This run uses the ASAP7 PDK with modified .lib files. The gates' delay, capacitance and power values were changed, so the results differ from those of the original ASAP7. The other PDK files (.lef, .gds, wire RC) are unchanged.

===== config.mk =====
export PLATFORM = asap7
export DESIGN_NAME = chain_code_decode_controller
export DESIGN_NICKNAME = d
export VERILOG_FILES = /design/src/rtl/chain_code_pkg.sv /design/src/rtl/cc_watchdog.sv /design/src/rtl/chain_code_decode_controller.sv
export SDC_FILE = /design/constraint.sdc
export NUM_CORES = 1
export LEC_CHECK = 0
export ABC_AREA = 1
export BUFFER_PORTS_ARGS = -buffer_cell BUFx4_ASAP7_75t_R
export CAP_MARGIN = 20
export CORE_UTILIZATION = 30
export CORNER = TC
export CTS_BUF_LIST = BUFx4_ASAP7_75t_R BUFx8_ASAP7_75t_R
export CTS_CLUSTER_DIAMETER = 5
export DETAILED_ROUTE_END_ITERATION = 16
export PLACE_DENSITY = 0.54
export REMOVE_ABC_BUFFERS = 1
export SYNTH_ARGS = -nofsm -noshare
export SYNTH_HDL_FRONTEND = slang
export SYNTH_HIERARCHICAL = 1
export SYNTH_MINIMUM_KEEP_SIZE = 0
export SYNTH_SLANG_ARGS = --single-unit
export TC_NLDM_LIB_FILES = /design/modified/asap7sc7p5t_AO_RVT_TT_nldm_211120.lib /design/modified/asap7sc7p5t_INVBUF_RVT_TT_nldm_220122.lib /design/modified/asap7sc7p5t_OA_RVT_TT_nldm_211120.lib /design/modified/asap7sc7p5t_SIMPLE_RVT_TT_nldm_211120.lib /design/modified/asap7sc7p5t_SEQ_RVT_TT_nldm_220123.lib

===== constraint.sdc =====
# times in ps, capacitances in fF
create_clock -name clk -period 970 [get_ports clk]
set_clock_uncertainty 15 [all_clocks]
set_input_delay 97 -clock clk [delete_from_list [all_inputs] [get_ports clk]]
set_output_delay 97 -clock clk [all_outputs]
set_load 2 [all_outputs]

===== src/rtl/chain_code_pkg.sv =====
// chain_code_pkg: shared FSM encoding, status codes, record layout and decoder port widths
package chain_code_pkg;
  typedef enum logic [2:0] {S_IDLE, S_HDR, S_STREAM, S_WAIT, S_REPORT} state_e;
  typedef logic [1:0] status_t;
  localparam status_t ST_OK      = 2'b00;
  localparam status_t ST_DEC_ERR = 2'b01;
  localparam status_t ST_FMT_ERR = 2'b10;
  localparam status_t ST_TIMEOUT = 2'b11;
  localparam int OFF_X    = 0;
  localparam int OFF_Y    = 1;
  localparam int OFF_PLO  = 2;
  localparam int OFF_PHI  = 3;
  localparam int OFF_AREA = 4;
  localparam int HDR_LEN  = 5;
  localparam int PERIM_W  = 9;
  localparam int AREA_W   = 12;
  localparam int COORD_W  = 6;
endpackage


===== src/rtl/cc_watchdog.sv =====
// cc_watchdog: loadable down-counter with clear and enable; expired while the count is zero
module cc_watchdog #(
  parameter int W = 12
) (
  input  logic         clk,
  input  logic         reset,
  input  logic         clr,
  input  logic         load,
  input  logic         en,
  input  logic [W-1:0] load_val,
  output logic         expired
);
  logic [W-1:0] cnt_q, cnt_d;
  assign cnt_d = clr ? '0 : load ? load_val : (en && cnt_q != '0) ? cnt_q - 1'b1 : cnt_q;
  assign expired = cnt_q == '0;
  always_ff @(posedge clk or posedge reset)
    if (reset) cnt_q <= '0;
    else cnt_q <= cnt_d;
endmodule


===== src/rtl/chain_code_decode_controller.sv =====
// chain_code_decode_controller: fetches a chain-code record from code memory and streams it
// into chain_code_decoder, reporting one status word per job.
module chain_code_decode_controller
  import chain_code_pkg::*;
#(
  parameter int ADDR_W  = 10,
  parameter int TIMEOUT = 4095
) (
  input  logic               clk,
  input  logic               reset,
  input  logic               go,
  input  logic [ADDR_W-1:0]  base_addr,
  output logic               mem_rd,
  output logic [ADDR_W-1:0]  mem_addr,
  input  logic [7:0]         mem_rdata,
  output logic               dec_start,
  output logic [7:0]         dec_code,
  output logic [PERIM_W-1:0] dec_perimeter,
  output logic [AREA_W-1:0]  dec_area,
  output logic [COORD_W-1:0] dec_startX,
  output logic [COORD_W-1:0] dec_startY,
  input  logic               dec_done,
  input  logic               dec_error,
  output logic               busy,
  output logic               job_done,
  output logic [1:0]         job_status
);
  localparam int WD_W  = $clog2(TIMEOUT + 1);
  localparam int IDX_W = 10;
  state_e               state_q, state_d;
  status_t              status_q, status_d, dec_status;
  logic [ADDR_W-1:0]    base_q;
  logic [IDX_W-1:0]     idx_q, ridx_q, last_idx;
  logic                 rvalid_q, start_q, start_d, wd_exp, code_ok, hdr_byte, bad_code;
  logic [7:0]           code_q;
  logic [PERIM_W-1:0]   perim_q;
  logic [AREA_W-1:0]    area_q;
  logic [COORD_W-1:0]   x_q, y_q;
  // idx_q counts issued reads from record byte 0; ridx_q tags the byte now on mem_rdata
  assign last_idx   = IDX_W'(HDR_LEN) + IDX_W'(perim_q) - IDX_W'(1);
  assign mem_rd     = state_q == S_HDR || (state_q == S_STREAM && idx_q <= last_idx);
  assign mem_addr   = base_q + ADDR_W'(idx_q);
  assign code_ok    = rvalid_q && ridx_q >= IDX_W'(HDR_LEN);
  assign hdr_byte   = rvalid_q && ridx_q < IDX_W'(HDR_LEN) && (state_q == S_HDR || state_q == S_STREAM);
  assign bad_code   = mem_rdata[7:3] != '0;
  assign dec_status = dec_error ? ST_DEC_ERR : ST_OK;
  assign busy       = state_q == S_HDR || state_q == S_STREAM || state_q == S_WAIT;
  assign job_done   = state_q == S_REPORT;
  assign job_status = status_q;
  assign dec_start  = start_q;
  assign dec_code   = code_q;
  assign dec_perimeter = perim_q;
  assign dec_area   = area_q;
  assign dec_startX = x_q;
  assign dec_startY = y_q;
  always_comb begin
    state_d  = state_q;
    status_d = status_q;
    start_d  = start_q;
    case (state_q)
      S_IDLE: if (go) begin
        state_d  = S_HDR;
        status_d = ST_OK;
      end
      S_HDR: if (rvalid_q && ridx_q == IDX_W'(OFF_PHI)) begin
        state_d = S_STREAM;
        if ({mem_rdata[0], perim_q[7:0]} == '0) begin
          state_d  = S_REPORT;
          status_d = ST_FMT_ERR;
        end
      end
      S_STREAM: if (dec_done) begin
        state_d  = S_REPORT;
        status_d = dec_status;
      end else if (code_ok) begin
        if (bad_code) begin
          state_d  = S_REPORT;
          status_d = ST_FMT_ERR;
        end else begin
          start_d = 1'b1;
          if (ridx_q == last_idx) state_d = S_WAIT;
        end
      end
      S_WAIT: if (dec_done) begin
        state_d  = S_REPORT;
        status_d = dec_status;
      end else if (wd_exp) begin
        state_d  = S_REPORT;
        status_d = ST_TIMEOUT;
      end
      default: state_d = S_IDLE;
    endcase
    if (state_d == S_REPORT) start_d = 1'b0;
  end
  always_ff @(posedge clk or posedge reset)
    if (reset) begin
      state_q  <= S_IDLE;
      status_q <= ST_OK;
      start_q  <= 1'b0;
      rvalid_q <= 1'b0;
      ridx_q   <= '0;
      idx_q    <= '0;
      base_q   <= '0;
      code_q   <= '0;
      perim_q  <= '0;
      area_q   <= '0;
      x_q      <= '0;
      y_q      <= '0;
    end else begin
      state_q  <= state_d;
      status_q <= status_d;
      start_q  <= start_d;
      rvalid_q <= mem_rd;
      ridx_q   <= idx_q;
      if (state_q == S_IDLE && go) begin
        base_q <= base_addr;
        idx_q  <= '0;
      end else if (mem_rd) idx_q <= idx_q + IDX_W'(1);
      if (hdr_byte)
        case (ridx_q[2:0])
          3'(OFF_X):    x_q <= mem_rdata[COORD_W-1:0];
          3'(OFF_Y):    y_q <= mem_rdata[COORD_W-1:0];
          3'(OFF_PLO):  perim_q[7:0] <= mem_rdata;
          3'(OFF_PHI): begin
            perim_q[8]    <= mem_rdata[0];
            area_q[11:8]  <= mem_rdata[7:4];
          end
          3'(OFF_AREA): area_q[7:0] <= mem_rdata;
          default: ;
        endcase
      if (state_q == S_STREAM && !dec_done && code_ok && !bad_code) code_q <= mem_rdata;
    end
  // loaded with TIMEOUT-1 so the timeout status lands TIMEOUT cycles after the last code
  cc_watchdog #(.W(WD_W)) u_wd (
    .clk      (clk),
    .reset    (reset),
    .clr      (state_q == S_IDLE),
    .load     (state_q == S_STREAM && state_d == S_WAIT),
    .en       (state_q == S_WAIT),
    .load_val (WD_W'(TIMEOUT - 1)),
    .expired  (wd_exp)
  );
endmodule

===== asap7_excerpts/config.mk =====
# Excerpt of asap7/config.mk
# The design's config.mk overrides what is set with ?=.
export DONT_USE_CELLS          = *x1p*_ASAP7* *xp*_ASAP7*
export DONT_USE_CELLS          += SDF* ICG*
export MIN_ROUTING_LAYER       ?= M2
export MIN_CLK_ROUTING_LAYER   ?= M4
export MAX_ROUTING_LAYER       ?= M7

===== asap7_excerpts/tech.lef =====
# Excerpt of asap7/lef/asap7_tech_1x_201209.lef
LAYER M2
  TYPE ROUTING ;
  DIRECTION HORIZONTAL ;
  WIDTH 0.018 ;
  PITCH 0.045 0.036 ;
END M2
LAYER M3
  TYPE ROUTING ;
  DIRECTION VERTICAL ;
  PITCH 0.036 ;
  WIDTH 0.018 ;
END M3
LAYER M4
  TYPE ROUTING ;
  DIRECTION HORIZONTAL ;
  PITCH 0.048 ;
  WIDTH 0.024 ;
END M4
LAYER M5
  TYPE ROUTING ;
  DIRECTION VERTICAL ;
  PITCH 0.048 ;
  WIDTH 0.024 ;
END M5
LAYER M6
  TYPE ROUTING ;
  DIRECTION HORIZONTAL ;
  PITCH 0.064 ;
  WIDTH 0.032 ;
END M6
LAYER M7
  TYPE ROUTING ;
  DIRECTION VERTICAL ;
  PITCH 0.064 ;
  WIDTH 0.032 ;
  TYPE ROUTING ;
  DIRECTION VERTICAL ;
END M7
# Excerpt of asap7/lef/asap7sc7p5t_28_R_1x_220121a.lef
SITE asap7sc7p5t
  CLASS CORE ;
  SIZE 0.054 BY 0.270 ;
END asap7sc7p5t

===== asap7_excerpts/setRC.tcl =====
# Excerpt of asap7/setRC.tcl
# Resistance in kohm and capacitance in fF, per um of wire. Final timing uses extracted values instead.
set_layer_rc -layer M2 -resistance 4.62311E-02 -capacitance 1.84542E-01
set_layer_rc -layer M3 -resistance 3.63251E-02 -capacitance 1.53955E-01
set_layer_rc -layer M4 -resistance 2.03083E-02 -capacitance 1.89434E-01
set_layer_rc -layer M5 -resistance 1.93005E-02 -capacitance 1.71593E-01
set_layer_rc -layer M6 -resistance 1.18619E-02 -capacitance 1.76146E-01
set_layer_rc -layer M7 -resistance 1.25311E-02 -capacitance 1.47030E-01
set_wire_rc -signal -resistance 3.23151E-02 -capacitance 1.73323E-01
set_wire_rc -clock -resistance 5.13971E-02 -capacitance 1.44549E-01

===== asap7_excerpts/modified/cells.lib =====
/* modified .lib (not the original values) */
/* Excerpt of the modified library that the flow read. Cells: for some kinds of gate, the type with
   the most instances after synthesis of the first run. Some cells of the worst setup path after
   synthesis of the first run are included. Delay tables are given for some arcs of that path, cut
   to the rows and columns near its slews and loads. Of an arc's conditions, only those that set its
   delay on the path are kept. The other tables are samples, cut to their first index points. Units
   and nominal conditions, the same in each file, are given once. Other cells, attributes and tables
   are omitted. */
/* /design/modified/asap7sc7p5t_AO_RVT_TT_nldm_211120.lib (modified) */
library (asap7sc7p5t_AO_RVT_TT_nldm_211120) {
  delay_model : table_lookup;
  capacitive_load_unit (1,ff);
  leakage_power_unit : "1pW";
  time_unit : "1ps";
  voltage_unit : "1V";
  nom_voltage : 0.7;
  lu_table_template (delay_template_7x7_x1) {
    variable_1 : input_net_transition;
    variable_2 : total_output_net_capacitance;
  }
  cell (AO21x1_ASAP7_75t_R) {
    area : 0.08748;
    leakage_power () {
      value : 128.613;
    }
    pin (Y) {
      direction : output;
      function : "(A1 * A2) + (B)";
    }
    pin (A1) {
      direction : input;
      capacitance : 0.700592;
      rise_capacitance : 0.700592;
      fall_capacitance : 0.689824;
    }
    pin (A2) {
      direction : input;
      capacitance : 0.718225;
      rise_capacitance : 0.718225;
      fall_capacitance : 0.717709;
    }
    pin (B) {
      direction : input;
      capacitance : 0.719129;
      rise_capacitance : 0.711283;
      fall_capacitance : 0.719129;
    }
  }
  cell (AO22x1_ASAP7_75t_R) {
    area : 0.13122;
    pin (Y) {
      direction : output;
      function : "(A1 * A2) + (B1 * B2)";
      timing () {
        related_pin : "A2";
        timing_sense : positive_unate;
        timing_type : combinational;
        when : "(A1 * !B1 * B2)";
        cell_fall (delay_template_7x7_x1) {
          index_1 ("20, 40, 80, 160");
          index_2 ("0.72, 1.44, 2.88");
          values ( \
            "44.1133, 49.2147, 57.8218", \
            "51.3358, 56.4826, 65.114", \
            "62.1998, 67.6578, 76.6419", \
            "77.4471, 83.3314, 92.756" \
          );
        }
      }
    }
    pin (A1) {
      direction : input;
      capacitance : 0.47034;
      rise_capacitance : 0.47034;
      fall_capacitance : 0.469647;
    }
    pin (A2) {
      direction : input;
      capacitance : 0.514806;
      rise_capacitance : 0.509366;
      fall_capacitance : 0.514806;
    }
    pin (B1) {
      direction : input;
      capacitance : 0.500134;
      rise_capacitance : 0.500134;
      fall_capacitance : 0.493402;
    }
    pin (B2) {
      direction : input;
      capacitance : 0.533537;
      rise_capacitance : 0.533537;
      fall_capacitance : 0.533281;
    }
  }
}
/* /design/modified/asap7sc7p5t_INVBUF_RVT_TT_nldm_220122.lib (modified) */
library (asap7sc7p5t_INVBUF_RVT_TT_nldm_211120) {
  lu_table_template (delay_template_7x7_x1) {
    variable_1 : input_net_transition;
    variable_2 : total_output_net_capacitance;
  }
  cell (BUFx2_ASAP7_75t_R) {
    area : 0.0729;
    leakage_power () {
      value : 255.117;
    }
    pin (Y) {
      direction : output;
      function : "A";
      timing () {
        related_pin : "A";
        timing_sense : positive_unate;
        timing_type : combinational;
        cell_rise (delay_template_7x7_x1) {
          index_1 ("5, 10, 20");
          index_2 ("1.44, 2.88");
          values ( \
            "18.3388, 21.9293", \
            "20.2639, 23.7789", \
            "23.7622, 27.3011" \
          );
        }
      }
    }
    pin (A) {
      direction : input;
      capacitance : 0.518251;
      rise_capacitance : 0.518251;
      fall_capacitance : 0.518203;
    }
  }
  cell (INVx1_ASAP7_75t_R) {
    area : 0.04374;
    leakage_power () {
      value : 96.1785;
    }
    pin (Y) {
      direction : output;
      function : "!A";
    }
    pin (A) {
      direction : input;
      capacitance : 0.77491;
      rise_capacitance : 0.77491;
      fall_capacitance : 0.774559;
    }
  }
  cell (INVx2_ASAP7_75t_R) {
    area : 0.05832;
    pin (Y) {
      direction : output;
      function : "!A";
      timing () {
        related_pin : "A";
        timing_sense : negative_unate;
        timing_type : combinational;
        cell_fall (delay_template_7x7_x1) {
          index_1 ("40, 80, 160");
          index_2 ("1.44, 2.88, 5.76, 11.52");
          values ( \
            "22.8056, 31.2672, 43.859, 62.9212", \
            "29.7553, 41.46, 59.0793, 84.6537", \
            "38.3591, 54.5485, 78.5687, 113.645" \
          );
        }
      }
    }
    pin (A) {
      direction : input;
      capacitance : 1.49101;
      rise_capacitance : 1.49101;
      fall_capacitance : 1.48951;
    }
  }
}
/* /design/modified/asap7sc7p5t_OA_RVT_TT_nldm_211120.lib (modified) */
library (asap7sc7p5t_OA_RVT_TT_nldm_211120) {
  lu_table_template (delay_template_7x7_x1) {
    variable_1 : input_net_transition;
    variable_2 : total_output_net_capacitance;
  }
  power_lut_template (power_template_7x7_x1) {
    variable_1 : input_transition_time;
    variable_2 : total_output_net_capacitance;
  }
  cell (OAI21x1_ASAP7_75t_R) {
    area : 0.11664;
    leakage_power () {
      value : 203.123;
    }
    pin (Y) {
      direction : output;
      function : "(!A1 * !A2) + (!B)";
      internal_power () {
        related_pin : "B";
        when : "(!A1 * A2)";
        rise_power (power_template_7x7_x1) {
          index_1 ("5, 10");
          index_2 ("0.72, 1.44");
          values ( \
            "0.459022, 0.463952", \
            "0.445651, 0.45458" \
          );
        }
      }
    }
    pin (A1) {
      direction : input;
      capacitance : 1.0679;
      rise_capacitance : 1.0679;
      fall_capacitance : 1.05317;
    }
    pin (A2) {
      direction : input;
      capacitance : 0.914397;
      rise_capacitance : 0.914397;
      fall_capacitance : 0.914325;
    }
    pin (B) {
      direction : input;
      capacitance : 1.20066;
      rise_capacitance : 1.19861;
      fall_capacitance : 1.20066;
    }
  }
  cell (OAI22x1_ASAP7_75t_R) {
    area : 0.1458;
    pin (Y) {
      direction : output;
      function : "(!A1 * !A2) + (!B1 * !B2)";
      timing () {
        related_pin : "A1";
        timing_sense : negative_unate;
        timing_type : combinational;
        when : "(!A2 * B1 * !B2)";
        cell_rise (delay_template_7x7_x1) {
          index_1 ("10, 20, 40, 80");
          index_2 ("0.72, 1.44, 2.88");
          values ( \
            "17.123, 21.5102, 30.1205", \
            "20.5018, 25.2898, 33.9482", \
            "25.4357, 31.0933, 41.1857", \
            "32.5748, 39.7094, 52.0991" \
          );
        }
      }
    }
    pin (A1) {
      direction : input;
      capacitance : 1.02746;
      rise_capacitance : 1.01205;
      fall_capacitance : 1.02746;
    }
    pin (A2) {
      direction : input;
      capacitance : 1.15987;
      rise_capacitance : 1.15987;
      fall_capacitance : 1.15804;
    }
    pin (B1) {
      direction : input;
      capacitance : 0.939598;
      rise_capacitance : 0.937986;
      fall_capacitance : 0.939598;
    }
    pin (B2) {
      direction : input;
      capacitance : 1.07692;
      rise_capacitance : 1.07692;
      fall_capacitance : 1.06205;
    }
  }
}
/* /design/modified/asap7sc7p5t_SIMPLE_RVT_TT_nldm_211120.lib (modified) */
library (asap7sc7p5t_SIMPLE_RVT_TT_nldm_211120) {
  lu_table_template (delay_template_7x7_x1) {
    variable_1 : input_net_transition;
    variable_2 : total_output_net_capacitance;
  }
  power_lut_template (power_template_7x7_x1) {
    variable_1 : input_transition_time;
    variable_2 : total_output_net_capacitance;
  }
  cell (AND2x2_ASAP7_75t_R) {
    area : 0.08748;
    leakage_power () {
      value : 151.284;
    }
    pin (Y) {
      direction : output;
      function : "(A * B)";
      timing () {
        related_pin : "A";
        timing_sense : positive_unate;
        timing_type : combinational;
        cell_rise (delay_template_7x7_x1) {
          index_1 ("5, 10, 20");
          index_2 ("1.44, 2.88");
          values ( \
            "36.4962, 43.226", \
            "38.7711, 45.4807", \
            "43.107, 49.805" \
          );
        }
      }
    }
    pin (A) {
      direction : input;
      capacitance : 0.550992;
      rise_capacitance : 0.550992;
      fall_capacitance : 0.535917;
    }
    pin (B) {
      direction : input;
      capacitance : 0.600007;
      rise_capacitance : 0.599668;
      fall_capacitance : 0.600007;
    }
  }
  cell (FAx1_ASAP7_75t_R) {
    area : 0.20412;
    leakage_power () {
      value : 358.599;
    }
    pin (CON) {
      direction : output;
      function : "(!A * !B) + (!A * !CI) + (!B * !CI)";
      timing () {
        related_pin : "CI";
        timing_sense : negative_unate;
        timing_type : combinational;
        when : "(!A * B)";
        cell_rise (delay_template_7x7_x1) {
          index_1 ("20, 40, 80");
          index_2 ("0.72, 1.44");
          values ( \
            "36.0209, 45.2132", \
            "45.993, 55.5109", \
            "59.9678, 72.7898" \
          );
        }
      }
    }
    pin (SN) {
      direction : output;
      function : "(A * B * !CI) + (A * !B * CI) + (!A * B * CI) + (!A * !B * !CI)";
    }
    pin (A) {
      direction : input;
      capacitance : 2.0462;
      rise_capacitance : 2.04208;
      fall_capacitance : 2.0462;
    }
    pin (B) {
      direction : input;
      capacitance : 2.23632;
      rise_capacitance : 2.23536;
      fall_capacitance : 2.23632;
    }
    pin (CI) {
      direction : input;
      capacitance : 1.6738;
      rise_capacitance : 1.67138;
      fall_capacitance : 1.6738;
    }
  }
  cell (NAND2x1_ASAP7_75t_R) {
    area : 0.08748;
    leakage_power () {
      value : 147.802;
    }
    pin (Y) {
      direction : output;
      function : "(!A) + (!B)";
      timing () {
        related_pin : "A";
        timing_sense : negative_unate;
        timing_type : combinational;
        cell_rise (delay_template_7x7_x1) {
          index_1 ("5, 10");
          index_2 ("0.72, 1.44, 2.88");
          values ( \
            "16.0845, 20.679, 29.6403", \
            "18.7434, 23.4887, 32.4201" \
          );
        }
      }
    }
    pin (A) {
      direction : input;
      capacitance : 1.21793;
      rise_capacitance : 1.21793;
      fall_capacitance : 1.17338;
    }
    pin (B) {
      direction : input;
      capacitance : 1.21811;
      rise_capacitance : 1.21628;
      fall_capacitance : 1.21811;
    }
  }
  cell (NOR2x1_ASAP7_75t_R) {
    area : 0.08748;
    leakage_power () {
      value : 124.735;
    }
    pin (Y) {
      direction : output;
      function : "(!A * !B)";
      timing () {
        related_pin : "A";
        timing_sense : negative_unate;
        timing_type : combinational;
        cell_rise (delay_template_7x7_x1) {
          index_1 ("5, 10");
          index_2 ("0.72, 1.44, 2.88");
          values ( \
            "16.5231, 21.5181, 31.3581", \
            "19.2, 24.2344, 34.1256" \
          );
        }
      }
    }
    pin (A) {
      direction : input;
      capacitance : 1.20163;
      rise_capacitance : 1.15649;
      fall_capacitance : 1.20163;
    }
    pin (B) {
      direction : input;
      capacitance : 1.22062;
      rise_capacitance : 1.22062;
      fall_capacitance : 1.21765;
    }
  }
  cell (OR3x1_ASAP7_75t_R) {
    area : 0.08748;
    leakage_power () {
      value : 202.512;
    }
    pin (Y) {
      direction : output;
      function : "(A) + (B) + (C)";
      timing () {
        related_pin : "A";
        timing_sense : positive_unate;
        timing_type : combinational;
        cell_rise (delay_template_7x7_x1) {
          index_1 ("5, 10, 20");
          index_2 ("0.72, 1.44, 2.88");
          values ( \
            "15.3004, 18.8197, 25.5078", \
            "17.2275, 20.7401, 27.4388", \
            "20.5337, 24.0549, 30.7609" \
          );
        }
      }
    }
    pin (A) {
      direction : input;
      capacitance : 0.67432;
      rise_capacitance : 0.67432;
      fall_capacitance : 0.67193;
    }
    pin (B) {
      direction : input;
      capacitance : 0.630491;
      rise_capacitance : 0.617587;
      fall_capacitance : 0.630491;
    }
    pin (C) {
      direction : input;
      capacitance : 0.630817;
      rise_capacitance : 0.616709;
      fall_capacitance : 0.630817;
    }
  }
  cell (TIEHIx1_ASAP7_75t_R) {
    area : 0.04374;
    leakage_power () {
      value : 0.885601;
    }
    pin (H) {
      direction : output;
      function : "1";
    }
  }
  cell (XOR2x2_ASAP7_75t_R) {
    area : 0.16038;
    leakage_power () {
      value : 287.154;
    }
    pin (Y) {
      direction : output;
      function : "(A * !B) + (!A * B)";
      timing () {
        related_pin : "A";
        timing_sense : negative_unate;
        timing_type : combinational;
        when : "B";
        cell_rise (delay_template_7x7_x1) {
          index_1 ("10, 20");
          index_2 ("1.44, 2.88, 5.76");
          values ( \
            "42.5856, 47.3798, 55.5969", \
            "46.6882, 51.4312, 59.6342" \
          );
        }
      }
      internal_power () {
        related_pin : "B";
        when : "!A";
        rise_power (power_template_7x7_x1) {
          index_1 ("5, 10");
          index_2 ("1.44, 2.88");
          values ( \
            "0.239651, 0.247146", \
            "0.23626, 0.244168" \
          );
        }
      }
    }
    pin (A) {
      direction : input;
      capacitance : 0.837962;
      rise_capacitance : 0.763624;
      fall_capacitance : 0.837962;
    }
    pin (B) {
      direction : input;
      capacitance : 0.884548;
      rise_capacitance : 0.884548;
      fall_capacitance : 0.877547;
    }
  }
}
/* /design/modified/asap7sc7p5t_SEQ_RVT_TT_nldm_220123.lib (modified) */
library (asap7sc7p5t_SEQ_RVT_TT_nldm_220123) {
  lu_table_template (delay_template_7x7) {
    variable_1 : input_net_transition;
    variable_2 : total_output_net_capacitance;
  }
  power_lut_template (passive_power_template_7x1) {
    variable_1 : input_transition_time;
  }
  cell (DFFASRHQNx1_ASAP7_75t_R) {
    area : 0.37908;
    leakage_power () {
      value : 323.182;
    }
    pin (QN) {
      direction : output;
      function : "IQN";
      timing () {
        related_pin : "CLK";
        timing_sense : non_unate;
        timing_type : rising_edge;
        cell_rise (delay_template_7x7) {
          index_1 ("5, 10, 20");
          index_2 ("1.44, 2.88, 5.76");
          values ( \
            "60.4257, 69.5517, 84.6463", \
            "62.2693, 71.4015, 86.4971", \
            "65.8781, 75.0005, 90.0908" \
          );
        }
      }
    }
    pin (CLK) {
      direction : input;
      capacitance : 0.481415;
      rise_capacitance : 0.481415;
      fall_capacitance : 0.47954;
      internal_power () {
        when : "(!D * !RESETN * !SETN * !QN)";
        rise_power (passive_power_template_7x1) {
          index_1 ("5, 10, 20");
          values ( \
            "0.37649, 0.372392, 0.365511" \
          );
        }
      }
    }
    pin (D) {
      direction : input;
      capacitance : 0.584146;
      rise_capacitance : 0.584146;
      fall_capacitance : 0.581105;
    }
    pin (RESETN) {
      direction : input;
      capacitance : 0.769382;
      rise_capacitance : 0.769382;
      fall_capacitance : 0.766817;
    }
    pin (SETN) {
      direction : input;
      capacitance : 1.12263;
      rise_capacitance : 1.12033;
      fall_capacitance : 1.12263;
    }
    ff (IQN,IQNN) {
      clear : "!SETN";
      clocked_on : "CLK";
      next_state : "!D";
      preset : "!RESETN";
    }
  }
}

# results with the modified .lib
# == Cells and area after synthesis of the first run, for the excerpt's cell types ==
# synth_cell_usage
cell,n,area_um2
INVx1,113,4.943
DFFASRHQNx1,90,34.117
NOR2x1,57,4.986
AO21x1,54,4.724
OAI21x1,45,5.249
XOR2x2,40,6.415
NAND2x1,40,3.499
OR3x1,35,3.062
BUFx2,16,1.166
INVx2,10,0.583
AND2x2,8,0.700
OAI22x1,7,1.021
FAx1,4,0.816
AO22x1,4,0.525
TIEHIx1,2,0.087
types not in the excerpt (23),109,12.495
total,634,84.389

# == Slew, load and delay along the worst setup path after synthesis of the first run ==
# OpenSTA, ideal clock, no wires.
# synth_launch
kind,register to output
launch_clk_at_ps,0.0
# synth_path_arcs
cell,pins,edge_in_out,in_slew_ps,output_load_fF,cell_delay_ps
DFFASRHQNx1,CLK -> QN,rise -> rise,0.0,5.41,80.9
INVx2,A -> Y,rise -> fall,64.5,5.59,52.2
FAx1,B -> CON,fall -> rise,59.1,2.45,80.3
INVx1,A -> Y,rise -> fall,106.9,1.08,41.0
AO22x1,A2 -> Y,fall -> fall,49.5,1.03,56.1
OAI22x1,A1 -> Y,fall -> rise,21.6,0.77,21.3
INVx1,A -> Y,rise -> fall,39.8,1.67,34.1
FAx1,CI -> CON,fall -> rise,37.5,0.77,45.5
INVx1,A -> Y,rise -> fall,68.6,2.95,56.2
FAx1,CI -> CON,fall -> rise,63.5,0.77,55.1
INVx1,A -> Y,rise -> fall,84.4,1.57,45.2
AO21x1,A1 -> Y,fall -> fall,51.7,0.54,48.6
OA21x2,B -> Y,fall -> fall,15.3,0.84,28.7
XOR2x2,A -> Y,fall -> rise,15.1,2.00,46.5
# synth_path_end
arrival_ps,691.8
required_time_ps,858.0
path_slack_ps,166.2

# results with the modified .lib
==> impl_results.md, run 1 <==
* Worst-Skew Late Latency at 74 ps
* Most frequent cell after synthesis: INVx1
* Top post-synthesis cells by count: INVx1 (113), DFFASRHQNx1 (90), NOR2x1 (57)
* Routed WL at 1720 um
* Final Cycle Share at between 90% and 100%
* Critical Path Fanout Max at 5
* Cts bufs inserted at 9
* Pin count of the biggest net entering global routing at between 40 and 50
* Site Rows at slightly above 60
* Post-CTS sizing at 0
* Cells after Synth at 634
* Initial Utilization at ~31%
* CP Data Arrival Time at around 810 ps
* Final core utilization at 36.3%
* Maximum VDD drop at 1.98 mV
* PD cells at 8870 mW/mm2
* DP Area at 98.5 um2
* Post-synthesis xor/xnor area fraction at 8.36%
* Tmin final at 922 ps
* Pins Over Slew Limit at 0
* CTS sink cnt at 90
* Hold slack final at 45.9 ps
* Die X at 18.8 um
* Final worst slack at 47.6 ps
* Share of cells above drive strength 1 at 26.1%
* First-pass GRT wire length at 2740 um
* Core area at 276 um2
* Root buffer cell: BUFx4
* HP Class: in2reg
* Primary FF master, synth: DFFASRHQNx1
* Finished Cell Area at 100 um2
* Max Freq at about 1.1 GHz
* Tightest Pin Transition at between 200 and 250 ps
* Compound-Gate Fraction of Synth Area at 18.9%
* Number of global-route vias before repair at 5349
* Startpoint Class: flop
* Clock slew at reported path FFs at 33 ps
* Non-filler cells, final at slightly above 900
* Synth area leader: DFFASRHQNx1
* Critical path class: reg2out
* Drt first pass iters at 4
* DRC at 0
* Reg2reg end: u_wd/cnt_q[3]$_DFFE_PP0P_
* Final nets at 830
* Port bufs at 79
* Via count at ~5.7k
* Hold Crit Endpoint: base_q[3]$_DFFE_PP0P_
* Cell area after synthesis at 84.4 um2
* IO Pins at 80
* Fin Setup TNS at 0 ps
* CTS H-tree depth at 3
* Post-synthesis simple-gate area fraction at 21.1%
* # diodes at 0
* Syn. warnings at 33
* Flops & latches, synth at 90
* Reg2reg setup slack at 245 ps
* Post-synth ARST share at 100%
* Leakage Power at 110 nW
* Avg WL per Cell at 1.85 um
* Remaining global-route overflow at 0
* CTS tree: built
* GRT Resource Usage Total at 6.17%
* Worst slack, placed at 94.1 ps
* Adder-cell share of the synthesized area at 1.28%
* Seq/Total Area, Yosys at about 40%
* Die Height at 18.8 um
* CP Capture Type: primary output
* Area Growth Syn to Fin at 18.7%
* GP Congestion at 0.542
* WP data required at about 860 ps
* Top-area cell type share of the netlist area at 40.4%
* Clock Path Buffers at 2
* Via/cell ratio at 6.10
* Total chip power at between 800 and 900 uW
* DIE AREA at 352 um2
* R2R cell count at 16
* Max_slew headroom at 33.3%
* Placed cell count at around 910
* Largest family of logic cells by synthesized area: simple AND/OR/NAND/NOR gates
* Hold Fails Final Rpt at 0
* Fillers at 1436
* Hold Path Stages at 2
* Mean Syn Cell Area at 0.133 um2
* Ranking of synthesized cells by area: DFFASRHQNx1 (40%), XOR2x2 (7.6%), OAI21x1 (6.2%), NOR2x1 (5.9%), INVx1 (5.9%)
* RSZ-0062 raised after global routing: false
* Worst Min Path Start: base_addr[3]
* Final setup vio count at 0
* Synth unique cells at 38
* Worst r2r src: u_wd/cnt_q[1]$_DFFE_PP0P_
* DRT iter0 DRCs at 85
* Detailed placement HPWL at 1360 um
* Antenna-violating nets left at 0
* Outcome: completed
* Max_cap viols at 0
==> where the power goes <==
group | leakage [nW] | internal (mW) | switching, mW
clock | 3.26 | 0.0229 | 0.0439
sequential | 16.3 | 0.217 | 0.0450
combinational | 90.6 | 0.295 | 0.265
==> cells in the final DEF (no fill, tap or decap), drive strengths merged, types with 2 or more instances in the layout <==
cell type	count
MAJ	2
NOR2	59
AND3	5
DFFASRHQN	90
OAI22	7
INV	135
TIEHI	101
AND2	8
AOI21	17
NAND3	12
XOR2	40
OA21	22
AO21	54
BUF	94
NAND2	41
OR4	10
OAI21	45
XNOR2	4
FA	4
OR3	36
AO22	4
OR2	12
==> layout make-up <==
class / count / area (um2) / share of cell area (%)
flip-flops and latches: 90 / 34.1 / 34.1
clock inverters: 7 / 0.583 / 0.582
repair buffers: 85 / 8.59 / 8.58
multi-input cells: 387 / 41.9 / 41.9
clock buffers: 9 / 0.919 / 0.917
tie cells: 102 / 4.46 / 4.46
inverters: 128 / 5.98 / 5.97
well taps: 122 / 3.56 / 3.55
==> worst max path at each step <==
stage / start / end / cells after the start
floorplan: u_wd/cnt_q[1]$_DFFE_PP0P_ / u_wd/cnt_q[0]$_DFFE_PP0P_ / 13
global placement: idx_q[1]$_DFFE_PP0P_ / mem_addr[8] / 14
detailed placement: idx_q[1]$_DFFE_PP0P_ / mem_addr[8] / 14
CTS: idx_q[1]$_DFFE_PP0P_ / mem_addr[8] / 14
global route: idx_q[1]$_DFFE_PP0P_ / mem_addr[8] / 15
finish: idx_q[0]$_DFFE_PP0P_ / mem_addr[8] / 15
==> sequential cells by signal (all words and copies together), names as in the netlist <==
register       cells
base_q            10
dec_area          12
dec_code           8
dec_perimeter      9
dec_start          1
dec_startX         6
dec_startY         6
idx_q             10
job_status         2
ridx_q            10
rvalid_q           1
state_q            3
u_wd/cnt_q        12
==> metal layers <==
metal,vias to the layer above,routed length [um],GRT usage (%),share of wire [%]
M2,3173,715,14.1,42
M6,0,0,0,0
M4,77,70,1.37,4.1
M1,2221,-,-,-
M5,0,86,2.41,5.0
M7,-,0,0,0
M3,202,844,12.4,49
==> repair_timing <==
action | 4_1_cts | 5_1_grt
endpoints found under the hold margin | 0 | 0
setup buffers | 0 | 1
endpoints found under the setup margin | 0 | 1
hold buffers | 0 | 0
==> worst max-delay path, cell delays in order, from the launching register on <==
cell and delay [ps]:
DFFASRHQNx1 99, NOR2x1 54, FAx1 52, BUFx3 35
INVx1 19, AO22x1 47, OAI22x1 22, INVx1 35
FAx1 47, INVx1 64, FAx1 64, INVx1 50
AO21x1 51, OA21x2 29, XOR2x2 43, BUFx4 27
==> cells by family after synthesis <==
logic type	Yosys count
AO/OA/AOI/OAI	151
XOR/XNOR	44
adder cells (fa/ha/maj)	6
buffers and inverters	154
flip-flops	90
other	3
AND/OR/NAND/NOR	186
Note: power is estimated with default switching activity, not from simulation.
==> inputs of run 2 (changes only) <==
- RECOVER_POWER: unset -> 50
# results with the modified .lib
==> impl_results.md, run 2 (same netlist as run 1, synthesis figures left out) <==
* Outcome: finished, violations left
* Violated checks: slew limit
* Via/cell ratio at 6.11 (about the same)
* First-pass GRT wire length at 2740 um (unchanged)
* GP Congestion at 0.542 (unchanged)
* Max_slew headroom at -106% (-140 points)
* Fin Setup TNS at 0 ps (unchanged)
* Tmin final at 925 ps (+2.15 ps)
* Max_cap viols at 0 (unchanged)
* # diodes at 0 (unchanged)
* Non-filler cells, final at 930 (unchanged)
* Leakage Power at 109 nW (-0.68%)
* Final setup vio count at 0 (unchanged)
* GRT Resource Usage Total at 6.17% (unchanged)
* DP Area at 98.5 um2 (unchanged)
* DIE AREA at 352 um2 (unchanged)
* Max Freq at 1.08 GHz (-0.23%)
* Cts hold-fix bufs at 0 (unchanged)
* CTS sink cnt at 90 (unchanged)
* PD cells at 8870 mW/mm2 (about the same)
* Final worst slack at 45.4 ps (-2.15 ps)
* Port bufs at 79 (unchanged)
* Fillers at 1439 (+0.21%)
* Hold slack final at 46.1 ps (+0.163 ps)
* HP Class: in2reg
* Core area at 276 um2 (unchanged)
* Pins Over Slew Limit at 41 (+41)
* DRT iter0 DRCs at 83 (-2.4%)
* Site Rows at 61 (unchanged)
* Critical Path Fanout Max at 5 (unchanged)
* Remaining global-route overflow at 0 (unchanged)
* Worst-Skew Late Latency at 74 ps (about the same)
* Final Cycle Share at 95.3% (+0.22 points)
* WP data required at 858 ps (about the same)
* Routed WL at 1720 um (about the same)
* IO Pins at 80 (unchanged)
* Detailed placement HPWL at 1360 um (unchanged)
* Pin count of the biggest net entering global routing at 41 (unchanged)
* RSZ-0062 raised after global routing: false
* Clock Path Buffers at 2 (unchanged)
* Drt first pass iters at 4 (unchanged)
* Area Growth Syn to Fin at 18.4%
* CP Data Arrival Time at 813 ps (+2 ps)
* Final nets at 830 (unchanged)
* Tightest Pin Transition at 659 ps (+446 ps)
* Placed cell count at 913 (unchanged)
* Worst slack, placed at 94.1 ps (unchanged)
* Hold Fails Final Rpt at 0 (unchanged)
* CTS H-tree depth at 3 (unchanged)
* Clock slew at reported path FFs at 33 ps (about the same)
* Number of global-route vias before repair at 5349 (unchanged)
* Critical path class: reg2out
* Die Height at 18.8 um (unchanged)
* Share of cells above drive strength 1 at 25.5% (-0.62 points)
* Finished Cell Area at 99.9 um2 (-0.19%)
* Most frequent cells in the layout: INVx1 (117), TIEHIx1 (101), DFFASRHQNx1 (90), BUFx4 (88), NOR2x1 (57)
* Avg WL per Cell at 1.85 um (about the same)
* Startpoint Class: flop
* Commonest non-fill, non-tap cell in the layout: INVx1
* Initial Utilization at 30.6% (unchanged)
* CP Capture Type: primary output
* Cts bufs inserted at 9 (unchanged)
* Die X at 18.8 um (unchanged)
* Root buffer cell: BUFx4
* Via count at 5678 (+0.088%)
* Antenna-violating nets left at 0 (unchanged)
* CTS tree: built
* Maximum VDD drop at 1.98 mV (-0.15%)
* DRC at 0 (unchanged)
## run 2: cell types whose count changed in the layout (fill, tap and decap cells not counted)
| cell | delta |
|---|---|
| BUFx2 | +1 |
| INVx1 | +5 |
| INVx2 | -1 |
| BUFx3 | -1 |
| INVx3 | -1 |
| INVx4 | -3 |
## run 2: through the flow
step	total power, mW	util, %
2_1_floorplan	0.693	-
3_3_place_gp	0.830	35.7
3_5_place_dp	0.831	35.7
4_1_cts	0.896	36.3
5_1_grt	0.922	36.3
6_report	0.887	36.3
## run 2: layer usage
| layer | global-route usage (%) | routed length (um) | share of wire, % |
|---|---|---|---|
| M7 | 0 | 0 | 0 |
| M6 | 0 | 0 | 0 |
| M5 | 2.41 | 86 | 5.0 |
| M4 | 1.37 | 70 | 4.1 |
| M3 | 12.4 | 844 | 49 |
| M2 | 14.1 | 716 | 42 |
## run 2: power by group
group	switching [mW]	total [mW]	internal (mW)	leakage (nW)
combinational	0.264	0.559	0.294	89.9
sequential	0.0437	0.261	0.217	16.3
clock	0.0438	0.0668	0.0229	3.26
## run 2: repair_timing
| item | in CTS | in global routing |
|---|---|---|
| setup buffers | 0 | 1 |
| endpoints found under the setup margin | 0 | 1 |
| gates resized for setup | 0 | 0 |
## run 2: final cells by class
| class | instances | area, um2 | area share [%] |
|---|---|---|---|
| Clock buffer | 9 | 0.919 | 0.919 |
| Clock inverter | 7 | 0.583 | 0.584 |
| Inverter | 128 | 5.80 | 5.81 |
| Multi-Input combinational cell | 387 | 41.9 | 42.0 |
| Sequential cell | 90 | 34.1 | 34.1 |
| Tap cell | 122 | 3.56 | 3.56 |
| Tie cell | 102 | 4.46 | 4.46 |
| Timing Repair Buffer | 85 | 8.57 | 8.58 |
## run 2: final timing paths
kind	start	to	slack [ps]	cells past startpoint
min in group asynchronous	reset	u_wd/cnt_q[4]$_DFFE_PP0P_	66	2
setup reg to reg	u_wd/cnt_q[1]$_DFFE_PP0P_	u_wd/cnt_q[3]$_DFFE_PP0P_	245	16
max in group asynchronous	reset	dec_startY[0]$_DFFE_PP0P_	483	3
setup / recovery	idx_q[1]$_DFFE_PP0P_	mem_addr[8]	45	15
hold reg to reg	dec_start$_DFFE_PP0P_	dec_start$_DFFE_PP0P_	58	1
hold / removal	base_addr[3]	base_q[3]$_DFFE_PP0P_	46	2
## run 2: worst max-delay path, cell delays in order (launching register included)
cell and delay, ps:
DFFASRHQNx1 93, INVx2 55, FAx1 53, BUFx3 35, INVx1 19, AO22x1 47, OAI22x1 22, INVx1 38
FAx1 49, INVx1 65, FAx1 65, INVx1 50, AO21x1 51, OA21x2 29, XOR2x2 43, BUFx4 27
==> inputs of run 3 (changes only) <==
- CORE_MARGIN: unset -> 1
- CORE_UTILIZATION: 30 -> 35
- PLACE_DENSITY: 0.54 -> 0.59
# results with the modified .lib
==> impl_results.md, run 3 (same netlist as run 1, synthesis figures left out) <==
* CP delay by family, top: buffers and inverters
* Post-CTS sizing at 0 (unchanged)
* Site Rows at 57 (-6.6%)
* Most frequent cells in the layout: INVx1 (117), TIEHIx1 (101), DFFASRHQNx1 (90), BUFx4 (89), NOR2x1 (57)
* Fin Setup TNS at 0 ps (unchanged)
* Die Height at 17.5 um (-6.6%)
* Hold slack final at 47.6 ps (+1.50 ps)
* First-pass GRT wire length at 2670 um (-2.6%)
* Initial Utilization at 35.4% (+4.8 points)
* Via/cell ratio at 6.16 (+0.87%)
* Total chip power at 887 uW (about the same)
* Area Growth Syn to Fin at 18.2%
* DRC at 0 (unchanged)
* Startpoint Class: flop
* Clock slew at reported path FFs at 31 ps (-2 ps)
* CP Data Arrival Time at 802 ps (-10 ps)
* Net switching power at 348 uW (-1.2%)
* Via count at 5672 (-0.11%)
* GP Congestion at 0.554 (+2.2%)
* Cts hold-fix bufs at 0 (unchanged)
* Pin count of the biggest net entering global routing at 49 (+20%)
* Tmin final at 914 ps (-10.4 ps)
* Outcome: finished, violations left
* Die X at 17.5 um (-6.6%)
* Hold Fails Final Rpt at 0 (unchanged)
* Switch share at 39.2% (-0.52 points)
* Pins Over Slew Limit at 32 (-22%)
* PD cells at 8900 mW/mm2 (+0.29%)
* CTS H-tree depth at 3 (unchanged)
* CTS sink cnt at 90 (unchanged)
* Commonest non-fill, non-tap cell in the layout: INVx1
* Violated checks: slew limit
* # diodes at 0 (unchanged)
* Tightest Pin Transition at 486 ps (-173 ps)
* Final core utilization at 41.8% (+5.6 points)
* Largest stage delay, worst path at 93 ps (about the same)
* Final setup vio count at 0 (unchanged)
* GRT Resource Usage Total at 6.82% (+0.65 points)
* Cts bufs inserted at 9 (unchanged)
* Remaining global-route overflow at 0 (unchanged)
* Number of global-route vias before repair at 5343 (-0.11%)
* Final nets at 829 (-0.12%)
* WP data required at 858 ps (about the same)
* Critical Path Fanout Max at 5 (unchanged)
* DRT iter0 DRCs at 86 (+3.6%)
* Routed WL at 1650 um (-3.7%)
* Critical path class: reg2out
* Flop pwr share at 29.5% (about the same)
* Worst Path Buf+Inv at 7 (unchanged)
* Worst-Skew Late Latency at 72 ps (-3 ps)
* Postcts setup bufs at 0 (unchanged)
* Crit path cell chain: INVx2 > FAx1 > BUFx3 > INVx1 > AO22x1 > OAI22x1 > INVx1 > FAx1 > INVx1 > FAx1 > INVx1 > AO21x1 > OA21x2 > XOR2x2 > BUFx4
* Max_cap viols at 0 (unchanged)
* Clock power share at 7.7% (+0.2 points)
* Port bufs at 79 (unchanged)
* Drt first pass iters at 4 (unchanged)
* Reg2reg setup slack at 147 ps (-97 ps)
* Fillers at 1258 (-13%)
* Clock Path Buffers at 2 (unchanged)
* Logic pwr share at 62.8% (-0.2 points)
* Leakage Power at 109 nW (-0.14%)
* RSZ-0062 raised after global routing: false
* Final Cycle Share at 94.2% (-1.1 points)
* IO Pins at 80 (unchanged)
* CP Capture Type: primary output
* HP Class: in2reg
* Root buffer cell: BUFx4
* Antenna-violating nets left at 0 (unchanged)
* Detailed placement HPWL at 1290 um (-4.8%)
* Avg WL per Cell at 1.80 um (-2.7%)
* Core area at 239 um2 (-13%)
* Maximum VDD drop at 2.43 mV (+23%)
* P_int at 540 uW (+0.91%)
* Max_slew headroom at -51.9% (+54 points)
* CTS tree: built
* DIE AREA at 307 um2 (-13%)
* CP max stage cell: DFFASRHQNx1
* Share of cells above drive strength 1 at 25.4% (-0.092 points)
* Max Freq at 1.09 GHz (+1.1%)
* Most frequent CP cell: INVx1
-- run 3: cell count changes in the layout (fill, tap and decap cells not counted) --
cell   before  now
BUFx8       0    1
INVx4       3    2
INVx5       2    1
BUFx3       5    4
BUFx4      88   89
-- run 3: metrics by stage --
step	cell area (um2)	setup slack, ps	instances
2_1_floorplan	86.4	48.3	707
3_3_place_gp	98.2	104	904
3_5_place_dp	98.2	103	904
4_1_cts	99.8	19.5	920
5_1_grt	99.7	17.0	921
6_report	99.7	55.9	921
-- run 3: metal layers --
metal  vias up  track usage, %  wire, um
M1        2219               -         -
M2        3167            15.7       663
M3         208            13.9       848
M4          78            1.48        77
M5           0            2.22        65
M6           0               0         0
M7           -               0         0
-- run 3: cell type report --
type / count / area [um2] / share of cell area (%)
Clock buffer: 11 / 1.20 / 1.20
Clock inverter: 5 / 0.394 / 0.395
Inverter: 128 / 5.80 / 5.82
Multi-Input combinational cell: 387 / 41.9 / 42.1
Sequential cell: 90 / 34.1 / 34.2
Tap cell: 114 / 3.32 / 3.33
Tie cell: 102 / 4.46 / 4.47
Timing Repair Buffer: 84 / 8.49 / 8.51
-- run 3: final timing paths --
check,from,endpoint,cells past startpoint
max,idx_q[1]$_DFFE_PP0P_,mem_addr[8],15
min,base_addr[2],base_q[2]$_DFFE_PP0P_,2
max reg2reg,u_wd/cnt_q[1]$_DFFE_PP0P_,u_wd/cnt_q[3]$_DFFE_PP0P_,15
min reg2reg,idx_q[9]$_DFFE_PP0P_,idx_q[9]$_DFFE_PP0P_,1
max in group asynchronous,reset,dec_perimeter[5]$_DFFE_PP0P_,3
min in group asynchronous,reset,u_wd/cnt_q[5]$_DFFE_PP0P_,2
-- run 3: power groups by stage --
stage / Clock [mW] / Sequential (mW) / Combinational, mW
2_1_floorplan: 0 / 0.263 / 0.429
3_3_place_gp: 0 / 0.268 / 0.559
5_1_grt: 0.0729 / 0.265 / 0.584
4_1_cts: 0.0694 / 0.263 / 0.561
3_5_place_dp: 0 / 0.268 / 0.559
6_report: 0.0681 / 0.262 / 0.557
